`src/rtl/draw_scheduler_if.sv`:
```
// Drawer-to-scheduler bus: per-drawer pixel/done inputs, one-hot grant and the muxed VGA write port.
interface draw_scheduler_if #(
    parameter int unsigned X_W = 8,
    parameter int unsigned Y_W = 7,
    parameter int unsigned C_W = 3
);
    logic           erase_done;
    logic           bird_done;
    logic           wall_done;
    logic [X_W-1:0] erase_x;
    logic [X_W-1:0] bird_x;
    logic [X_W-1:0] wall_x;
    logic [Y_W-1:0] erase_y;
    logic [Y_W-1:0] bird_y;
    logic [Y_W-1:0] wall_y;
    logic [C_W-1:0] erase_colour;
    logic [C_W-1:0] bird_colour;
    logic [C_W-1:0] wall_colour;
    logic           erase_plot;
    logic           bird_plot;
    logic           wall_plot;
    logic [2:0]     gnt;
    logic [X_W-1:0] vga_x;
    logic [Y_W-1:0] vga_y;
    logic [C_W-1:0] vga_colour;
    logic           vga_plot;

    // Drawer/environment side
    modport master (
        output erase_done, bird_done, wall_done,
        output erase_x, bird_x, wall_x,
        output erase_y, bird_y, wall_y,
        output erase_colour, bird_colour, wall_colour,
        output erase_plot, bird_plot, wall_plot,
        input  gnt, vga_x, vga_y, vga_colour, vga_plot
    );

    // Scheduler side
    modport slave (
        input  erase_done, bird_done, wall_done,
        input  erase_x, bird_x, wall_x,
        input  erase_y, bird_y, wall_y,
        input  erase_colour, bird_colour, wall_colour,
        input  erase_plot, bird_plot, wall_plot,
        output gnt, vga_x, vga_y, vga_colour, vga_plot
    );
endinterface

```
`src/rtl/draw_scheduler.sv`:
```
// Per-frame sequencer (erase, update, bird, wall) and arbiter for the single VGA write port.
// Also tracks game-over on collision, dropped frame ticks and per-phase watchdog expiries.
module draw_scheduler #(
    parameter int unsigned     X_W     = 8,
    parameter int unsigned     Y_W     = 7,
    parameter int unsigned     C_W     = 3,
    parameter int unsigned     TO_W    = 16,
    parameter logic [TO_W-1:0] TIMEOUT = 16'd32768
) (
    input  logic               clk,
    input  logic               resetn,
    input  logic               go_n,
    input  logic               frame_tick,
    input  logic               collision,
    draw_scheduler_if.slave    bus,
    output logic               update_pulse,
    output logic               game_over,
    output logic [2:0]         cur_state,
    output logic [7:0]         overrun_count,
    output logic               timeout_err
);
    localparam int unsigned     OVR_W   = 8;
    localparam logic [TO_W-1:0] WD_LAST = TIMEOUT - TO_W'(1);
    localparam logic [OVR_W-1:0] OVR_MAX = '1;

    typedef enum logic [2:0] {
        S_START  = 3'd0,
        S_IDLE   = 3'd1,
        S_ERASE  = 3'd2,
        S_UPDATE = 3'd3,
        S_BIRD   = 3'd4,
        S_WALL   = 3'd5,
        S_DEAD   = 3'd6
    } state_t;

    state_t           state;
    state_t           state_nxt_c;
    logic             go_q;
    logic [TO_W-1:0]  wd_cnt;
    logic             press_c;
    logic             in_phase_c;
    logic             phase_done_c;
    logic             timeout_c;
    logic             tick_drop_c;
    logic [2:0]       gnt_nxt_c;

    assign cur_state = 3'(state);

    // Phase status: which done counts for the current phase and whether the watchdog expires
    always_comb begin
        press_c      = go_q & ~go_n;
        in_phase_c   = 1'b0;
        phase_done_c = 1'b0;
        tick_drop_c  = 1'b0;
        case (state)
            S_ERASE: begin
                in_phase_c   = 1'b1;
                phase_done_c = bus.erase_done;
                tick_drop_c  = frame_tick;
            end
            S_UPDATE: begin
                tick_drop_c  = frame_tick;
            end
            S_BIRD: begin
                in_phase_c   = 1'b1;
                phase_done_c = bus.bird_done;
                tick_drop_c  = frame_tick;
            end
            S_WALL: begin
                in_phase_c   = 1'b1;
                phase_done_c = bus.wall_done;
                tick_drop_c  = frame_tick;
            end
            default: ;
        endcase
        // A done in the expiry cycle wins, so the error flag stays clear
        timeout_c = in_phase_c & ~phase_done_c & (wd_cnt == WD_LAST);
    end

    // Next-state and next-grant decode
    always_comb begin
        state_nxt_c = state;
        case (state)
            S_START:  if (press_c) state_nxt_c = S_IDLE;
            S_IDLE:   if (frame_tick) state_nxt_c = S_ERASE;
            S_ERASE:  if (phase_done_c || timeout_c) state_nxt_c = S_UPDATE;
            S_UPDATE: state_nxt_c = S_BIRD;
            S_BIRD:   if (phase_done_c || timeout_c) state_nxt_c = S_WALL;
            S_WALL:   if (phase_done_c || timeout_c) state_nxt_c = collision ? S_DEAD : S_IDLE;
            S_DEAD:   if (press_c) state_nxt_c = S_IDLE;
            default:  state_nxt_c = S_START;
        endcase

        gnt_nxt_c = 3'b000;
        case (state_nxt_c)
            S_ERASE: gnt_nxt_c = 3'b001;
            S_BIRD:  gnt_nxt_c = 3'b010;
            S_WALL:  gnt_nxt_c = 3'b100;
            default: gnt_nxt_c = 3'b000;
        endcase
    end

    // State register with Moore outputs registered alongside the state
    always_ff @(posedge clk or negedge resetn) begin
        if (!resetn) begin
            state         <= S_START;
            go_q          <= 1'b1;
            bus.gnt       <= 3'b000;
            update_pulse  <= 1'b0;
            game_over     <= 1'b0;
            wd_cnt        <= '0;
            timeout_err   <= 1'b0;
            overrun_count <= '0;
        end else begin
            state        <= state_nxt_c;
            go_q         <= go_n;
            bus.gnt      <= gnt_nxt_c;
            update_pulse <= (state_nxt_c == S_UPDATE);
            game_over    <= (state_nxt_c == S_DEAD);

            if (state_nxt_c != state) begin
                wd_cnt <= '0;
            end else if (in_phase_c) begin
                wd_cnt <= wd_cnt + TO_W'(1);
            end

            if (timeout_c) begin
                timeout_err <= 1'b1;
            end

            if (tick_drop_c && (overrun_count != OVR_MAX)) begin
                overrun_count <= overrun_count + OVR_W'(1);
            end
        end
    end

    // VGA port: one-cycle registered copy of the granted drawer; coordinates hold when idle
    always_ff @(posedge clk or negedge resetn) begin
        if (!resetn) begin
            bus.vga_x      <= '0;
            bus.vga_y      <= '0;
            bus.vga_colour <= '0;
            bus.vga_plot   <= 1'b0;
        end else begin
            bus.vga_plot <= 1'b0;
            if (bus.gnt[0]) begin
                bus.vga_x      <= bus.erase_x;
                bus.vga_y      <= bus.erase_y;
                bus.vga_colour <= bus.erase_colour;
                bus.vga_plot   <= bus.erase_plot;
            end else if (bus.gnt[1]) begin
                bus.vga_x      <= bus.bird_x;
                bus.vga_y      <= bus.bird_y;
                bus.vga_colour <= bus.bird_colour;
                bus.vga_plot   <= bus.bird_plot;
            end else if (bus.gnt[2]) begin
                bus.vga_x      <= bus.wall_x;
                bus.vga_y      <= bus.wall_y;
                bus.vga_colour <= bus.wall_colour;
                bus.vga_plot   <= bus.wall_plot;
            end
        end
    end
endmodule

```
`src/flat_wrapper.sv`:
```
// flat-port wrapper written by rule: the top's interface ports become plain ports
module draw_scheduler_flat 
#(
    parameter int unsigned     X_W     = 8,
    parameter int unsigned     Y_W     = 7,
    parameter int unsigned     C_W     = 3,
    parameter int unsigned     TO_W    = 16,
    parameter logic [TO_W-1:0] TIMEOUT = 16'd32768
)
  (clk, resetn, go_n, frame_tick, collision, update_pulse, game_over, cur_state, overrun_count, timeout_err, bus_erase_done, bus_bird_done, bus_wall_done, bus_erase_x, bus_bird_x, bus_wall_x, bus_erase_y, bus_bird_y, bus_wall_y, bus_erase_colour, bus_bird_colour, bus_wall_colour, bus_erase_plot, bus_bird_plot, bus_wall_plot, bus_gnt, bus_vga_x, bus_vga_y, bus_vga_colour, bus_vga_plot);
  draw_scheduler_if #(.X_W(X_W), .Y_W(Y_W), .C_W(C_W)) bus_i ();
  input  logic clk;
  input  logic resetn;
  input  logic go_n;
  input  logic frame_tick;
  input  logic collision;
  output logic update_pulse;
  output logic game_over;
  output logic [2:0] cur_state;
  output logic [7:0] overrun_count;
  output logic timeout_err;
  input wire logic [$bits(bus_i.erase_done)-1:0] bus_erase_done;
  input wire logic [$bits(bus_i.bird_done)-1:0] bus_bird_done;
  input wire logic [$bits(bus_i.wall_done)-1:0] bus_wall_done;
  input wire logic [$bits(bus_i.erase_x)-1:0] bus_erase_x;
  input wire logic [$bits(bus_i.bird_x)-1:0] bus_bird_x;
  input wire logic [$bits(bus_i.wall_x)-1:0] bus_wall_x;
  input wire logic [$bits(bus_i.erase_y)-1:0] bus_erase_y;
  input wire logic [$bits(bus_i.bird_y)-1:0] bus_bird_y;
  input wire logic [$bits(bus_i.wall_y)-1:0] bus_wall_y;
  input wire logic [$bits(bus_i.erase_colour)-1:0] bus_erase_colour;
  input wire logic [$bits(bus_i.bird_colour)-1:0] bus_bird_colour;
  input wire logic [$bits(bus_i.wall_colour)-1:0] bus_wall_colour;
  input wire logic [$bits(bus_i.erase_plot)-1:0] bus_erase_plot;
  input wire logic [$bits(bus_i.bird_plot)-1:0] bus_bird_plot;
  input wire logic [$bits(bus_i.wall_plot)-1:0] bus_wall_plot;
  output wire logic [$bits(bus_i.gnt)-1:0] bus_gnt;
  output wire logic [$bits(bus_i.vga_x)-1:0] bus_vga_x;
  output wire logic [$bits(bus_i.vga_y)-1:0] bus_vga_y;
  output wire logic [$bits(bus_i.vga_colour)-1:0] bus_vga_colour;
  output wire logic [$bits(bus_i.vga_plot)-1:0] bus_vga_plot;
  assign bus_i.erase_done = bus_erase_done;
  assign bus_i.bird_done = bus_bird_done;
  assign bus_i.wall_done = bus_wall_done;
  assign bus_i.erase_x = bus_erase_x;
  assign bus_i.bird_x = bus_bird_x;
  assign bus_i.wall_x = bus_wall_x;
  assign bus_i.erase_y = bus_erase_y;
  assign bus_i.bird_y = bus_bird_y;
  assign bus_i.wall_y = bus_wall_y;
  assign bus_i.erase_colour = bus_erase_colour;
  assign bus_i.bird_colour = bus_bird_colour;
  assign bus_i.wall_colour = bus_wall_colour;
  assign bus_i.erase_plot = bus_erase_plot;
  assign bus_i.bird_plot = bus_bird_plot;
  assign bus_i.wall_plot = bus_wall_plot;
  assign bus_gnt = bus_i.gnt;
  assign bus_vga_x = bus_i.vga_x;
  assign bus_vga_y = bus_i.vga_y;
  assign bus_vga_colour = bus_i.vga_colour;
  assign bus_vga_plot = bus_i.vga_plot;
  draw_scheduler #(.X_W(X_W), .Y_W(Y_W), .C_W(C_W), .TO_W(TO_W), .TIMEOUT(TIMEOUT)) u_core (.clk(clk), .resetn(resetn), .go_n(go_n), .frame_tick(frame_tick), .collision(collision), .bus(bus_i), .update_pulse(update_pulse), .game_over(game_over), .cur_state(cur_state), .overrun_count(overrun_count), .timeout_err(timeout_err));
endmodule
```
`config.mk`:
```
export PLATFORM = ihp-sg13g2
export DESIGN_NAME = draw_scheduler_flat
export DESIGN_NICKNAME = d
export VERILOG_FILES = /design/src/rtl/draw_scheduler_if.sv /design/src/rtl/draw_scheduler.sv /design/src/flat_wrapper.sv
export SDC_FILE = /design/constraint.sdc
export NUM_CORES = 1
export LEC_CHECK = 0
export ABC_AREA = 0
export BUFFER_PORTS_ARGS = -buffer_cell sg13g2_buf_2
export CORE_AREA = 18 18 134 126
export DETAILED_ROUTE_END_ITERATION = 8
export DIE_AREA = 0 0 152 144
export GPL_TIMING_DRIVEN = 0
export PLACE_DENSITY = 0.81
export SLEW_MARGIN = 10
export SYNTH_ARGS = -nofsm -noshare
export SYNTH_HDL_FRONTEND = slang
export SYNTH_SLANG_ARGS = --single-unit
```
`constraint.sdc`:
```
create_clock -name clk -period 1.6 [get_ports clk]
set_input_delay 0 -clock clk [delete_from_list [all_inputs] [get_ports clk]]
set_output_delay 0 -clock clk [all_outputs]
set_load 0.005 [all_outputs]
```
======== Word-level counts from Yosys, hierarchy flattened ========
Index checks and enable logic that the tools add are counted.
operators by class
  add/sub/neg operators ................... 2
  equal/unequal tests ..................... 14
  mux-type cells .......................... 25
  bitwise gates (word level) .............. 5
  reductions and logical operators ........ 8
operators with widths
  cell                   count
  $mux 16                2
  $mux 3                 9
  $mux 8                 3
  $mux 7                 3
  $eq 3x3->1 const B     6
  $pmux 3 s6             1
  $add 16x1->16 const B  1
  $eq 16x15->1 const B   1
  $eq 3x2->1 const B     4
  $pmux 3 s3             1
  $add 8x1->8 const B    1
  $ne 8x8->1 const B     1
  $mux 1                 5
  $reduce_or 4->1        1
  $and 1x1->1            3
  $eq 3x1->1 const B     1
  $logic_not 3->1        1
  $ne 3x3->1             1
  $pmux 1 s3             1
  $reduce_bool 3->1      1
  $reduce_or 3->1        1
  $not 1->1              2
  $reduce_bool 2->1      1
  $reduce_or 2->1        1
  2 further kinds        2
storage, ports and cells
  flip-flop bits (word level) ............. 53
  logic and storage cells ................. 66

======== Logic depth before layout (Yosys ltp) ========
Gate-level depths: netlist of run 1.
  word-level depth ........................ 10
  mapped depth ............................ 9
  depth with buffers taken out ............ 5

======== Worst setup path before layout of run 1 ========
OpenSTA, ideal clock, no wires.
  kind .................................... reg2reg
  start ................................... register u_core.wd_cnt[4]
  end ..................................... register u_core.wd_cnt[10]
  setup time .............................. 118 ps
  data arrival time ....................... 1154 ps
  required time ........................... 1482 ps
  slack ................................... 328 ps
  stages on the path, launching flop included .. 9
  buffers on the path ..................... 3
  cell sequence ........................... dfrbpq_1 and4_1 and4_1 buf_8 nand4_1 nand3_1 buf_8 buf_16 nor2_2
on the way
  longest elaborated chain between the ends .. 7
  elaborated cells between the ends (all ways) .. 12
  classes of those cells .................. add/sub (1); eq/ne (2); mux (6); bitwise (1); reduce/logical (2)
ends and longest elaborated chain
  what                                          RTL line                                                          RTL
  start: declaration                            draw_scheduler.sv:39                                              logic [TO_W-1:0] wd_cnt;
  start signal: assignment                      draw_scheduler.sv:124                                             wd_cnt <= wd_cnt + TO_W'(1);
  $eq 16x15->1                                  draw_scheduler.sv:77                                              timeout_c = in_phase_c & ~phase_done_c & (wd_cnt == WD_LAST);
  $and 1x1->1                                   draw_scheduler.sv:77
  $logic_or 1x1->1                              draw_scheduler.sv:86, draw_scheduler.sv:88, draw_scheduler.sv:89
  $mux 3 (on tied branches)                     draw_scheduler.sv:86, draw_scheduler.sv:88, draw_scheduler.sv:89
  $pmux 3 s6                                    draw_scheduler.sv:83                                              case (state)
  $ne 3x3->1                                    draw_scheduler.sv:121                                             if (state_nxt_c != state) begin
  $mux 16 or $reduce_bool 2->1 (tied branches)  --
Several ways; a longest one is shown, not always the timed one. The select of a mux whose other input is x is not followed.
A chain may end at the register's enable or synchronous reset.

======== Final worst setup path of run 1 ========
  start ................................... register, netlist name u_core.bus.gnt[1]
  end ..................................... register, netlist name u_core.bus.vga_plot
on the way
  longest elaborated chain between the ends .. 2
ends and longest elaborated chain
  what    RTL line               RTL
  $mux 1  draw_scheduler.sv:151  end else if (bus.gnt[1]) begin
  $mux 1  draw_scheduler.sv:146  if (bus.gnt[0]) begin
No other way between the ends.

==> results of run 1 <==
layout make-up:
type                       count  area (sq um)
multi-input combinational    252          2431
clock inverter                 3         16.33
timing repair buffer         145          1397
sequential                    53          2596
buffer                        23         255.8
fill                         661          5394
inverter                       4         21.77
clock buffer                   9         130.6
kinds of logic after synthesis:
| kind of cell | share of synthesized area |
|---|---|
| buffers and inverters | 0.05233 |
| xor gates and xnor gates | 0.05472 |
| DFF | 0.4894 |
| and+or+nand+nor | 0.2582 |
| AOI/OAI and AO/OA | 0.1453 |
worst max-delay path: cells and delay by family (launching register included):
kind / cells / cell delay (ns)
AOI/OAI and AO/OA: 2 / 0.15
buffers and inverters: 5 / 0.96
DFF: 1 / 0.22
and+or+nand+nor: 1 / 0.05
sequential cells by signal, indices dropped and copies added (netlist names), 3 cells and up:
name                   cells
u_core.bus.vga_colour      3
u_core.bus.vga_x           8
u_core.wd_cnt             16
u_core.overrun_count       8
u_core.bus.gnt             3
u_core.bus.vga_y           7
u_core.cur_state           3
worst min-delay path by stage:
| stage | from | end | slack [ns] |
|---|---|---|---|
| floorplan | go_n | u_core.go_q | 0.05 |
| CTS | bus_erase_y[2] | u_core.bus.vga_y[2] | 0.0007 |
| detailed placement | go_n | u_core.go_q | 0.13 |
| finish | bus_erase_colour[2] | u_core.bus.vga_colour[2] | 0.01 |
| global route | bus_erase_y[1] | u_core.bus.vga_y[1] | -0.0004 |
| global placement | go_n | u_core.go_q | 0.13 |
per-stage QoR:
step | TNS [ns] | util
finish | 0 | 0.5594
global route | 0 | 0.5594
CTS | 0 | 0.5568
detailed placement | -2.048 | 0.5240
global placement | 0 | 0.5074
floorplan | 0 | -
timing repair:
item,in CTS,in global routing
setup endpoints to repair,9,11
resized for setup,1,7
setup buffers,1,0
hold buffers,15,1
pin swaps,1,2
endpoints found under the hold margin,14,1
cell usage in the layout (no fill, tap or decap), drive strengths merged, types with 13 or more instances in the layout:
cell type and instances:
a21oi 45, buf 161, dfrbpq 53, dlygate4sd3 16, nand2 46, nand2b 22, nand3 14, nor2 21
o21ai 25, xor2 13
power groups by stage:
stage	clock [uW]	combinational [uW]	sequential (uW)
floorplan	0	1100	2530
global placement	0	1690	2540
detailed placement	0	1850	2550
CTS	515	1900	2530
global route	567	2140	2560
finish	503	1930	2530
metal layers:
metal	vias to the layer above	GRT usage	part of all wire
Metal1	1499	-	-
Metal2	1320	0.1796	0.47
Metal3	43	0.1357	0.51
Metal4	0	0	0.017
Metal5	-	0	0
==> reports/qor_table.md, run 1 <==
| Parameter | This run | Unit |
| --- | --- | --- |
| H-tree levels | 3 | - |
| Design internal power | 3479 | uW |
| Comb pwr share | 0.389 | - |
| Final standard cell area without fillers | 6849 | sq um |
| TritonCTS clock tree | done | - |
| Number of warnings issued by yosys | 1 | - |
| Area share of the leading cell type in the synthesized netlist | 0.4894 | - |
| Most used standard cell by instance count after synthesis | sg13g2_dfrbpq_1 | - |
| Initial antenna violation count | 0 | - |
| Dpl cell area | 6416 | sq um |
| Wirelength, routed | 12.43 | mm |
| Crit start category | flip-flop | - |
| Depth of the worst register-to-register path | 8 | - |
| Synthesized Nets | 397 | - |
| Number of top-level design ports | 101 | - |
| Max-slew violation total from the final report | 0 | - |
| Most common cell type on the critical path | sg13g2_buf_1 | - |
| Die Y-Extent | 144 | um |
| Path type of the worst min-delay path | input pin to flip-flop | - |
| Vias in the first global route | 2950 | - |
| Count of inserted tapcells | 0 | - |
| Switching share of power | 0.2985 | - |
| Final weighted congestion in routability-driven placement | 0.6033 | - |
| Antenna fix cells | 0 | - |
| Required time at the endpoint of the critical path | 1.72 | ns |
| Total number of vias | 2862 | - |
| Remaining Overflow, GRT | 0 | - |
| Post-route antenna net violation count | 0 | - |
| Final worst slack | 0.1078 | ns |
| Metal3 routed wirelength | 6.350 | mm |
| Worst-path cell chain | buf_1 > buf_1 > buf_1 > buf_2 > nor2b_1 > a22oi_1 > o21ai_1 > dlygate4sd3_1 | - |
| Sum of routed wire segments on Metal2 | 5.868 | mm |
| Final setup violating endpoints | 0 | - |
| Status | finished, final reports clean | - |
| Flip-flop and latch count after synthesis | 53 | - |
| Root cell of the clock tree | sg13g2_buf_4 | - |
| Initial Util | 0.4333 | - |
| Worst reg-to-reg setup slack | 0.11 | ns |
| First DRT Iteration DRCs | 238 | - |
| Slowest cell on crit path | sg13g2_dlygate4sd3_1 | - |
| Distinct cells, synth | 30 | - |
| Crit share post-route | 0.9326 | - |
| Critical path capture point type | flip-flop | - |
| Placement Setup Slack | -0.2681 | ns |
| Worst Max-Slew Pin Slew | 0.2430 | ns |
| Critical path class | flip-flop to flip-flop | - |
| Critical R2R Launch | u_core.bus.gnt[1] | - |
| Leading register cell type out of synthesis | sg13g2_dfrbpq_1 | - |
| Arr. time, crit path | 1.61 | ns |
| Count of cells along the worst hold path | 3 | - |
| Switching power | 1481 | uW |
| Largest stage delay, worst path | 0.38 | ns |
| FP Rows | 28 | - |
| # DRC | 0 | - |
| Layout cell share with drive strength beyond 1 | 0.2679 | - |
| Maximum number of pins on one net before global-route repair | 9 | - |
| Die extent in x | 152 | um |
| Fin. Hold Viols | 0 | - |
| Sequential element share of the synthesized area | 0.4894 | - |
| Count of max-cap constraint violations | 0 | - |
| Maximum clock frequency | 0.6701 | GHz |
| Tot Pwr | 4960 | uW |
| Die Footprint | 21890 | sq um |
| Filler-free cell count of the finished design | 489 | - |
| Inst Count DP | 460 | - |
| Estimated wirelength of the detail-placed design | 9.855 | mm |
| Final nets | 553 | - |
| Power density over the cells | 724.2 | nW/um^2 |
| Clock transition at path regs | 0.05 | ns |
| Combined global-route utilization of all metal layers | 0.07765 | - |
| Most numerous cell types in the synthesized netlist | 53 x sg13g2_dfrbpq_1, 46 x sg13g2_nand2_1, 45 x sg13g2_a21oi_1 | - |
| Wire length on Metal4 | 216 | um |
| Tightest hold margin | 0.01334 | ns |
| Post-Route Skew | 0.006538 | ns |
| Syn avg cell area | 15.98 | sq um |
| Worst supply voltage drop on vdd | 12.41 | mV |
| PortBufs | 100 | - |
| Length of the first detailed-routing pass in iterations | 4 | - |
| Maximum buffer depth of the clock tree | 2 | - |
| Wire length per cell after detailed routing | 25.43 | um |
| Synthesized instance count | 332 | - |
| Critical Path Sink | u_core.bus.vga_plot | - |
| FF-to-FF End | u_core.bus.vga_plot | - |
| Max-fanout violation count | 0 | - |
| Floorplan Core Area | 12240 | sq um |
| Max FO, Critical Path | 8 | - |
| Leakage power | 0.3817 | uW |
| Post-synthesis instance area | 5305 | sq um |
| Max_slew headroom | 0.9031 | - |
| Global-route wire length before repair | 19.63 | mm |
| Area growth from synthesis to layout | 29.10 | % |
| Num Clock Sinks | 53 | - |
| TritonCTS Buffers | 9 | - |
| Part of the power in registers | 0.509 | - |
| Clock share of power | 0.101 | - |
| Vias per inst | 5.853 | - |
| Library cell occupying the most area in the post-synthesis netlist | sg13g2_dfrbpq_1 | - |
| Worst-skew pair later-pin latency | 0.23 | ns |
| Cell types occupying the most area after synthesis | sg13g2_dfrbpq_1 49%, sg13g2_a21oi_1 7.7%, sg13g2_nand2_1 6.3% | - |
| Start point of the critical path | u_core.bus.gnt[1] | - |
| Post-route minimum period | 1.492 | ns |
| RSZ-0062 raised after global routing | no | - |
No activity file was read; power rests on OpenSTA's default activity.
==> inputs of run 2 (changes only) <==
CELL_PAD_IN_SITES_DETAIL_PLACEMENT = 1   (was unset)
CELL_PAD_IN_SITES_GLOBAL_PLACEMENT = 1   (was unset)
CORE_AREA = 18 18 141 132   (was 18 18 134 126)
DIE_AREA = 0 0 159 150   (was 0 0 152 144)
PLACE_DENSITY = 0.86   (was 0.81)
SKIP_CTS_REPAIR_TIMING = 1   (was unset)
==> run 2 against run 1 <==
  * Register-to-register slack worse by 0.03 ns
  * Critical path type unchanged
  * Via count is 3.5% higher
  * Clock-buffer cell count stayed put
  * Hold slack worse by 0.012 ns
==> reports/qor_table.md, run 2 (synthesized netlist as in run 1, its figures left out) <==
| Parameter | This run | Unit | Change |
| --- | --- | --- | --- |
| Total Negative Setup Slacks | 0 | ns | unchanged |
| Max_slew headroom | 0.8984 | - | -0.004688 |
| Slowest cell on crit path | sg13g2_dfrbpq_1 | - |  |
| TritonCTS Buffers | 9 | - | unchanged |
| Crit share post-route | 0.9499 | - | +0.01721 |
| PortBufs | 100 | - | unchanged |
| Post-Route Skew | 0.006374 | ns | -0.0001638 ns |
| Register with the most flip-flops | u_core.wd_cnt | - |  |
| Global-route wire length before repair | 20.76 | mm | +5.8% |
| Tot Pwr | 4995 | uW | +0.70% |
| Total number of vias | 2961 | - | +3.5% |
| Final core utilization | 0.5132 | - | -0.04624 |
| Max-slew violation total from the final report | 0 | - | unchanged |
| Highest-count cells in the layout ignoring fill and taps | 105 x sg13g2_buf_2, 52 x sg13g2_dfrbpq_1, 46 x sg13g2_nand2_1 | - |  |
| Fin. Hold Viols | 0 | - | unchanged |
| Final setup violating endpoints | 0 | - | unchanged |
| Worst-skew pair later-pin latency | 0.23 | ns | about the same |
| Antenna fix cells | 0 | - | unchanged |
| Grt Metal4 use | 0 | - | unchanged |
| Count of fill cells added during filler insertion | 946 | - | +43% |
| Arr. time, crit path | 1.64 | ns | +0.03 ns |
| First DRT Iteration DRCs | 181 | - | -24% |
| Crit start category | flip-flop | - |  |
| Critical path capture point type | flip-flop | - |  |
| TritonCTS clock tree | done | - |  |
| H-tree levels | 3 | - | unchanged |
| Metal3 routing resource usage after global routing | 0.1319 | - | -0.003812 |
| Post-route minimum period | 1.520 | ns | +0.02754 ns |
| Initial antenna violation count | 0 | - | unchanged |
| Num Clock Sinks | 53 | - | unchanged |
| Final nets | 557 | - | +0.72% |
| Final weighted congestion in routability-driven placement | 0.5890 | - | -2.4% |
| Maximum number of pins on one net before global-route repair | 9 | - | unchanged |
| Area growth from synthesis to layout | 29.79 | % |  |
| Combined global-route utilization of all metal layers | 0.07775 | - | +0.0001037 |
| Flip-flop count of the largest register, all copies and words added | 16 | - | unchanged |
| Max FO, Critical Path | 8 | - | unchanged |
| Kind of cell with the highest combined delay on the critical path | buffers and inverters | - |  |
| Maximum buffer depth of the clock tree | 2 | - | unchanged |
| Wire length per cell after detailed routing | 29.46 | um | +16% |
| Wirelength, routed | 14.53 | mm | +17% |
| Most common cell type on the critical path | sg13g2_buf_2 | - |  |
| Remaining Overflow, GRT | 0 | - | unchanged |
| Length of the first detailed-routing pass in iterations | 4 | - | unchanged |
| Die Footprint | 23850 | sq um | +9.0% |
| GR Layer Usage Metal2 | 0.1864 | - | +0.006806 |
| # DRC | 0 | - | unchanged |
| Post-route antenna net violation count | 0 | - | unchanged |
| CP bufs+invs | 7 | - | +2 |
| Power density over the cells | 725.4 | nW/um^2 | +0.17% |
| Path type of the worst min-delay path | input pin to flip-flop | - |  |
| Estimated wirelength of the detail-placed design | 11.26 | mm | +14% |
| Vias per inst | 6.006 | - | +2.6% |
| Worst-path cell chain | buf_8 > nand2b_1 > o21ai_1 > buf_2 > buf_2 > nand4_1 > buf_2 > nand3_1 > buf_8 > buf_16 > buf_4 > nor2_2 | - |  |
| Die Y-Extent | 150 | um | +4.2% |
| Maximum clock frequency | 0.6580 | GHz | -1.8% |
| Critical path class | flip-flop to flip-flop | - |  |
| Worst Max-Slew Pin Slew | 0.2548 | ns | +0.01175 ns |
| Layer with the highest usage | Metal2 | - |  |
| Required time at the endpoint of the critical path | 1.72 | ns | about the same |
| Leakage power | 0.3973 | uW | +4.1% |
| Layout cell share with drive strength beyond 1 | 0.2637 | - | -0.004202 |
| Count of inserted tapcells | 0 | - | unchanged |
| Registers with the highest flip-flop counts | u_core.wd_cnt (16), u_core.bus.vga_x (8), u_core.overrun_count (8) | - |  |
| Number of top-level design ports | 101 | - | unchanged |
| Tightest hold margin | 0.0008805 | ns | -0.01246 ns |
| Floorplan Core Area | 13420 | sq um | +9.6% |
| Vias in the first global route | 3023 | - | +2.5% |
| Largest stage delay, worst path | 0.21 | ns | -0.17 ns |
| Root cell of the clock tree | sg13g2_buf_4 | - |  |
| Clock transition at path regs | 0.05 | ns | about the same |
| Die extent in x | 159 | um | +4.6% |
| FP Rows | 29 | - | +3.6% |
| Most common library cell in the layout ignoring fill and taps | sg13g2_buf_2 | - |  |
| Initial Util | 0.3954 | - | -0.03791 |
| Max-fanout violation count | 0 | - | unchanged |
| Count of max-cap constraint violations | 0 | - | unchanged |
| Status | finished, final reports clean | - |  |
| Worst supply voltage drop on vdd | 6.613 | mV | -47% |
==> run 2: changes by cell type in the layout (fill, tap and decap cells not counted) <==
cell                  before  now
sg13g2_dlygate4sd3_1      16   17
sg13g2_dfrbpq_2            0    1
sg13g2_dfrbpq_1           53   52
sg13g2_buf_2             107  105
sg13g2_buf_1              40   45
==> run 2: path summary, 6_finish.rpt <==
check | startpoint | to | slack (ns) | depth (start not counted)
setup / recovery | u_core.cur_state[1] | u_core.wd_cnt[8] | 0.08 | 12
max in group asynchronous | resetn | u_core.bus.gnt[0] | 0.97 | 4
hold / removal | bus_erase_y[0] | u_core.bus.vga_y[0] | 0.0009 | 3
hold reg to reg | u_core.bus.vga_y[3] | u_core.bus.vga_y[3] | 0.30 | 2
min in group asynchronous | resetn | u_core.timeout_err | 0.27 | 3
setup reg to reg | u_core.cur_state[1] | u_core.wd_cnt[8] | 0.08 | 12
==> run 2: layout make-up <==
type / instances / area (sq um) / share of cell area
clock inverter: 3 / 16.33 / 0.002372
timing repair buffer: 149 / 1432 / 0.2079
multi-input combinational: 252 / 2431 / 0.3531
buffer: 23 / 255.8 / 0.03715
sequential: 53 / 2598 / 0.3773
inverter: 4 / 21.77 / 0.003162
clock buffer: 9 / 130.6 / 0.01897
==> run 2: power breakdown <==
| group | total (uW) | internal [uW] | switching (uW) |
|---|---|---|---|
| registers | 2530 | 2360 | 172 |
| clock network | 503 | 213 | 289 |
| logic | 1960 | 891 | 1070 |
==> run 2: layer usage <==
metal	routed length (um)	vias up	share of wire
Metal1	-	1504	-
Metal2	7542	1415	0.52
Metal3	6807	42	0.47
Metal4	176	0	0.012
Metal5	0	-	0
==> run 2: worst reg2reg max path: stages (launching register included) <==
cell and delay, ns:
sg13g2_dfrbpq_1 0.21, sg13g2_buf_8 0.10, sg13g2_nand2b_1 0.11, sg13g2_o21ai_1 0.12, sg13g2_buf_2 0.10, sg13g2_buf_2 0.12, sg13g2_nand4_1 0.12, sg13g2_buf_2 0.12
sg13g2_nand3_1 0.07, sg13g2_buf_8 0.10, sg13g2_buf_16 0.07, sg13g2_buf_4 0.12, sg13g2_nor2_2 0.05
==> run 2: metrics by stage <==
stage	area, sq um	setup slack, ns	instances
CTS	6570	-0.2556	473
finish	6886	0.08023	493
global route	6886	-0.01707	493
floorplan	5305	0.3281	332
detailed placement	6423	-0.2374	461
global placement	6213	0.1414	432
==> inputs of run 3 (changes only) <==
CORE_AREA = 25 25 148 139   (was 18 18 141 132)
DIE_AREA = 0 0 173 164   (was 0 0 159 150)
==> run 3 against run 2 <==
  * Non-clock buffer count is 2 higher
  * Clock-buffer cell count stayed put
  * Utilization is 0.37 points higher
==> reports/qor_table.md, run 3 (synthesized netlist as in run 1, its figures left out) <==
| Parameter | This run | Unit | Change |
| --- | --- | --- | --- |
| Maximum number of pins on one net before global-route repair | 9 | - | unchanged |
| Total number of vias | 2959 | - | -0.068% |
| Slowest cell on crit path | sg13g2_dfrbpq_1 | - |  |
| Max-slew violation total from the final report | 0 | - | unchanged |
| Max FO, Critical Path | 8 | - | unchanged |
| Clock transition at path regs | 0.05 | ns | about the same |
| Leakage power | 0.3937 | uW | -0.89% |
| Initial antenna violation count | 0 | - | unchanged |
| Number of top-level design ports | 101 | - | unchanged |
| Tot Pwr | 5029 | uW | +0.69% |
| Sum of routed wire segments on Metal2 | 7.572 | mm | +0.40% |
| Clock share of power | 0.100 | - | about the same |
| Wire length on Metal4 | 86 | um | -51% |
| FF-to-FF End | u_core.wd_cnt[8] | - |  |
| Crit share post-route | 0.9551 | - | +0.005252 |
| Register with the most flip-flops | u_core.wd_cnt | - |  |
| Critical path capture point type | flip-flop | - |  |
| Inst Count DP | 461 | - | unchanged |
| Path type of the worst min-delay path | input pin to flip-flop | - |  |
| Worst Max-Slew Pin Slew | 0.2614 | ns | +0.006565 ns |
| H-tree levels | 3 | - | unchanged |
| Post-route minimum period | 1.528 | ns | +0.008403 ns |
| Kind of cell with the highest combined delay on the critical path | buffers and inverters | - |  |
| Crit start category | flip-flop | - |  |
| Dpl cell area | 6423 | sq um | unchanged |
| Die Y-Extent | 164 | um | +9.3% |
| Final standard cell area without fillers | 6935 | sq um | +0.71% |
| Final nets | 559 | - | +0.36% |
| Layout cell share with drive strength beyond 1 | 0.2687 | - | +0.004995 |
| Count of fill cells added during filler insertion | 956 | - | +1.1% |
| Registers with the highest flip-flop counts | u_core.wd_cnt (16), u_core.bus.vga_x (8), u_core.overrun_count (8) | - |  |
| TritonCTS Buffers | 9 | - | unchanged |
| Worst-skew pair later-pin latency | 0.24 | ns | about the same |
| Combined global-route utilization of all metal layers | 0.06790 | - | -0.009847 |
| Maximum clock frequency | 0.6544 | GHz | -0.55% |
| Power density over the cells | 725.3 | nW/um^2 | about the same |
| Switching share of power | 0.3097 | - | +0.003603 |
| TritonCTS clock tree | done | - |  |
| Tightest hold margin | 0.0005340 | ns | -0.0003466 ns |
| Part of the power in registers | 0.505 | - | -0.002 |
| Estimated wirelength of the detail-placed design | 11.89 | mm | +5.6% |
| Depth of the worst register-to-register path | 11 | - | -1 |
| Fin. Hold Viols | 0 | - | unchanged |
| Root cell of the clock tree | sg13g2_buf_4 | - |  |
| Vias per inst | 5.978 | - | -0.47% |
| Length of the first detailed-routing pass in iterations | 4 | - | unchanged |
| Area growth from synthesis to layout | 30.71 | % |  |
| Switching power | 1557 | uW | +1.9% |
| Metal3 routed wirelength | 7.114 | mm | +4.5% |
| Hold path startpoint | bus_erase_y[6] | - |  |
| Largest stage delay, worst path | 0.24 | ns | +0.03 ns |
| CP bufs+invs | 6 | - | -1 |
| Die Footprint | 28370 | sq um | +19% |
| Status | finished, final reports clean | - |  |
| Critical R2R Launch | u_core.cur_state[0] | - |  |
| Worst supply voltage drop on vdd | 10.98 | mV | +66% |
| PortBufs | 100 | - | unchanged |
| Required time at the endpoint of the critical path | 1.72 | ns | about the same |
| Final weighted congestion in routability-driven placement | 0.5894 | - | about the same |
| Critical path class | flip-flop to flip-flop | - |  |
| Total Negative Setup Slacks | 0 | ns | unchanged |
| Filler-free cell count of the finished design | 495 | - | +0.41% |
| Wirelength, routed | 14.77 | mm | +1.7% |
| Max_slew headroom | 0.8958 | - | -0.002618 |
| Remaining Overflow, GRT | 0 | - | unchanged |
| Count of max-cap constraint violations | 0 | - | unchanged |
| Design internal power | 3472 | uW | +0.16% |
| # DRC | 0 | - | unchanged |
| Maximum buffer depth of the clock tree | 2 | - | unchanged |
| FP Rows | 29 | - | unchanged |
| Post-Route Skew | 0.006157 | ns | -0.0002168 ns |
| Sink of the worst hold path | u_core.bus.vga_y[6] | - |  |
| Global-route wire length before repair | 22.01 | mm | +6.0% |
| Count of inserted tapcells | 0 | - | unchanged |
| Most common cell type on the critical path | sg13g2_buf_2 | - |  |
| Comb pwr share | 0.396 | - | +0.004 |
| Most common library cell in the layout ignoring fill and taps | sg13g2_buf_2 | - |  |
| Post-route antenna net violation count | 0 | - | unchanged |
| Initial Util | 0.3954 | - | unchanged |
| Worst reg-to-reg setup slack | 0.07 | ns | about the same |
| Highest-count cells in the layout ignoring fill and taps | 107 x sg13g2_buf_2, 52 x sg13g2_dfrbpq_1, 46 x sg13g2_nand2_1 | - |  |
| Max-fanout violation count | 0 | - | unchanged |
| Num Clock Sinks | 53 | - | unchanged |
| Count of cells along the worst hold path | 3 | - | unchanged |
| Antenna fix cells | 0 | - | unchanged |
| First DRT Iteration DRCs | 120 | - | -34% |
| Wire length per cell after detailed routing | 29.85 | um | +1.3% |
| Final setup violating endpoints | 0 | - | unchanged |
| Die extent in x | 173 | um | +8.8% |
| Worst-path cell chain | nand2b_2 > o21ai_1 > buf_2 > buf_2 > nand4_1 > buf_2 > nand3_1 > buf_8 > buf_16 > buf_2 > nor2_2 | - |  |
| Vias in the first global route | 3069 | - | +1.5% |
| Floorplan Core Area | 13420 | sq um | unchanged |
| Flip-flop count of the largest register, all copies and words added | 16 | - | unchanged |
| Arr. time, crit path | 1.65 | ns | about the same |
[run 3: changes by cell type in the layout (fill, tap and decap cells not counted)]
cell	change
sg13g2_buf_2	+2
sg13g2_buf_4	-1
sg13g2_nand2b_1	-2
sg13g2_buf_1	-2
sg13g2_nand2b_2	+2
sg13g2_dlygate4sd3_1	+3
[run 3: worst reg2reg max path, stage by stage, from the launching register on]
cell and delay (ns):
sg13g2_dfrbpq_1 0.24, sg13g2_nand2b_2 0.17, sg13g2_o21ai_1 0.10, sg13g2_buf_2 0.10
sg13g2_buf_2 0.11, sg13g2_nand4_1 0.12, sg13g2_buf_2 0.13, sg13g2_nand3_1 0.07
sg13g2_buf_8 0.10, sg13g2_buf_16 0.07, sg13g2_buf_2 0.15, sg13g2_nor2_2 0.06
[run 3: how the worst max path moves through the flow]
| stage | startpoint | cells after the start | end |
|---|---|---|---|
| final | u_core.cur_state[0] | 11 | u_core.wd_cnt[8] |
| after global routing | u_core.cur_state[0] | 11 | u_core.wd_cnt[8] |
| after CTS | u_core.cur_state[1] | 11 | u_core.wd_cnt[9] |
| after detailed placement | u_core.cur_state[1] | 11 | u_core.wd_cnt[9] |
| after global placement | u_core.wd_cnt[4] | 8 | u_core.wd_cnt[12] |
| after floorplan | u_core.wd_cnt[4] | 8 | u_core.wd_cnt[10] |
[run 3: through the flow]
stage | worst slack [ns] | util
global placement | 0.1436 | 0.4630
finish | 0.07183 | 0.5168
CTS | -0.3170 | 0.4897
detailed placement | -0.3020 | 0.4787
global route | -0.03706 | 0.5168
floorplan | 0.3281 | -
[run 3: cell type report]
| type | instances | area (sq um) | area share |
|---|---|---|---|
| plain buffers | 23 | 255.8 | 0.03689 |
| clock buffers | 9 | 130.6 | 0.01884 |
| clock inverters | 3 | 16.33 | 0.002355 |
| inverters | 4 | 21.77 | 0.003140 |
| multi-input cells | 252 | 2442 | 0.3522 |
| flip-flops and latches | 53 | 2598 | 0.3747 |
| repair buffers | 151 | 1470 | 0.2119 |
[run 3: power groups by stage]
stage          logic (uW)  registers (uW)  clock network, uW
2_1_floorplan        1100            2530                  0
3_3_place_gp         1740            2540                  0
3_5_place_dp         1910            2560                  0
4_1_cts              1930            2530                515
5_1_grt              2200            2580                556
6_report             1990            2540                501
[run 3: routing by layer]
metal | vias up | global-route usage | share of wire
Metal1 | 1510 | - | -
Metal2 | 1425 | 0.1586 | 0.51
Metal4 | 0 | 0 | 0.0058
Metal5 | - | 0 | 0
Metal3 | 24 | 0.1178 | 0.48
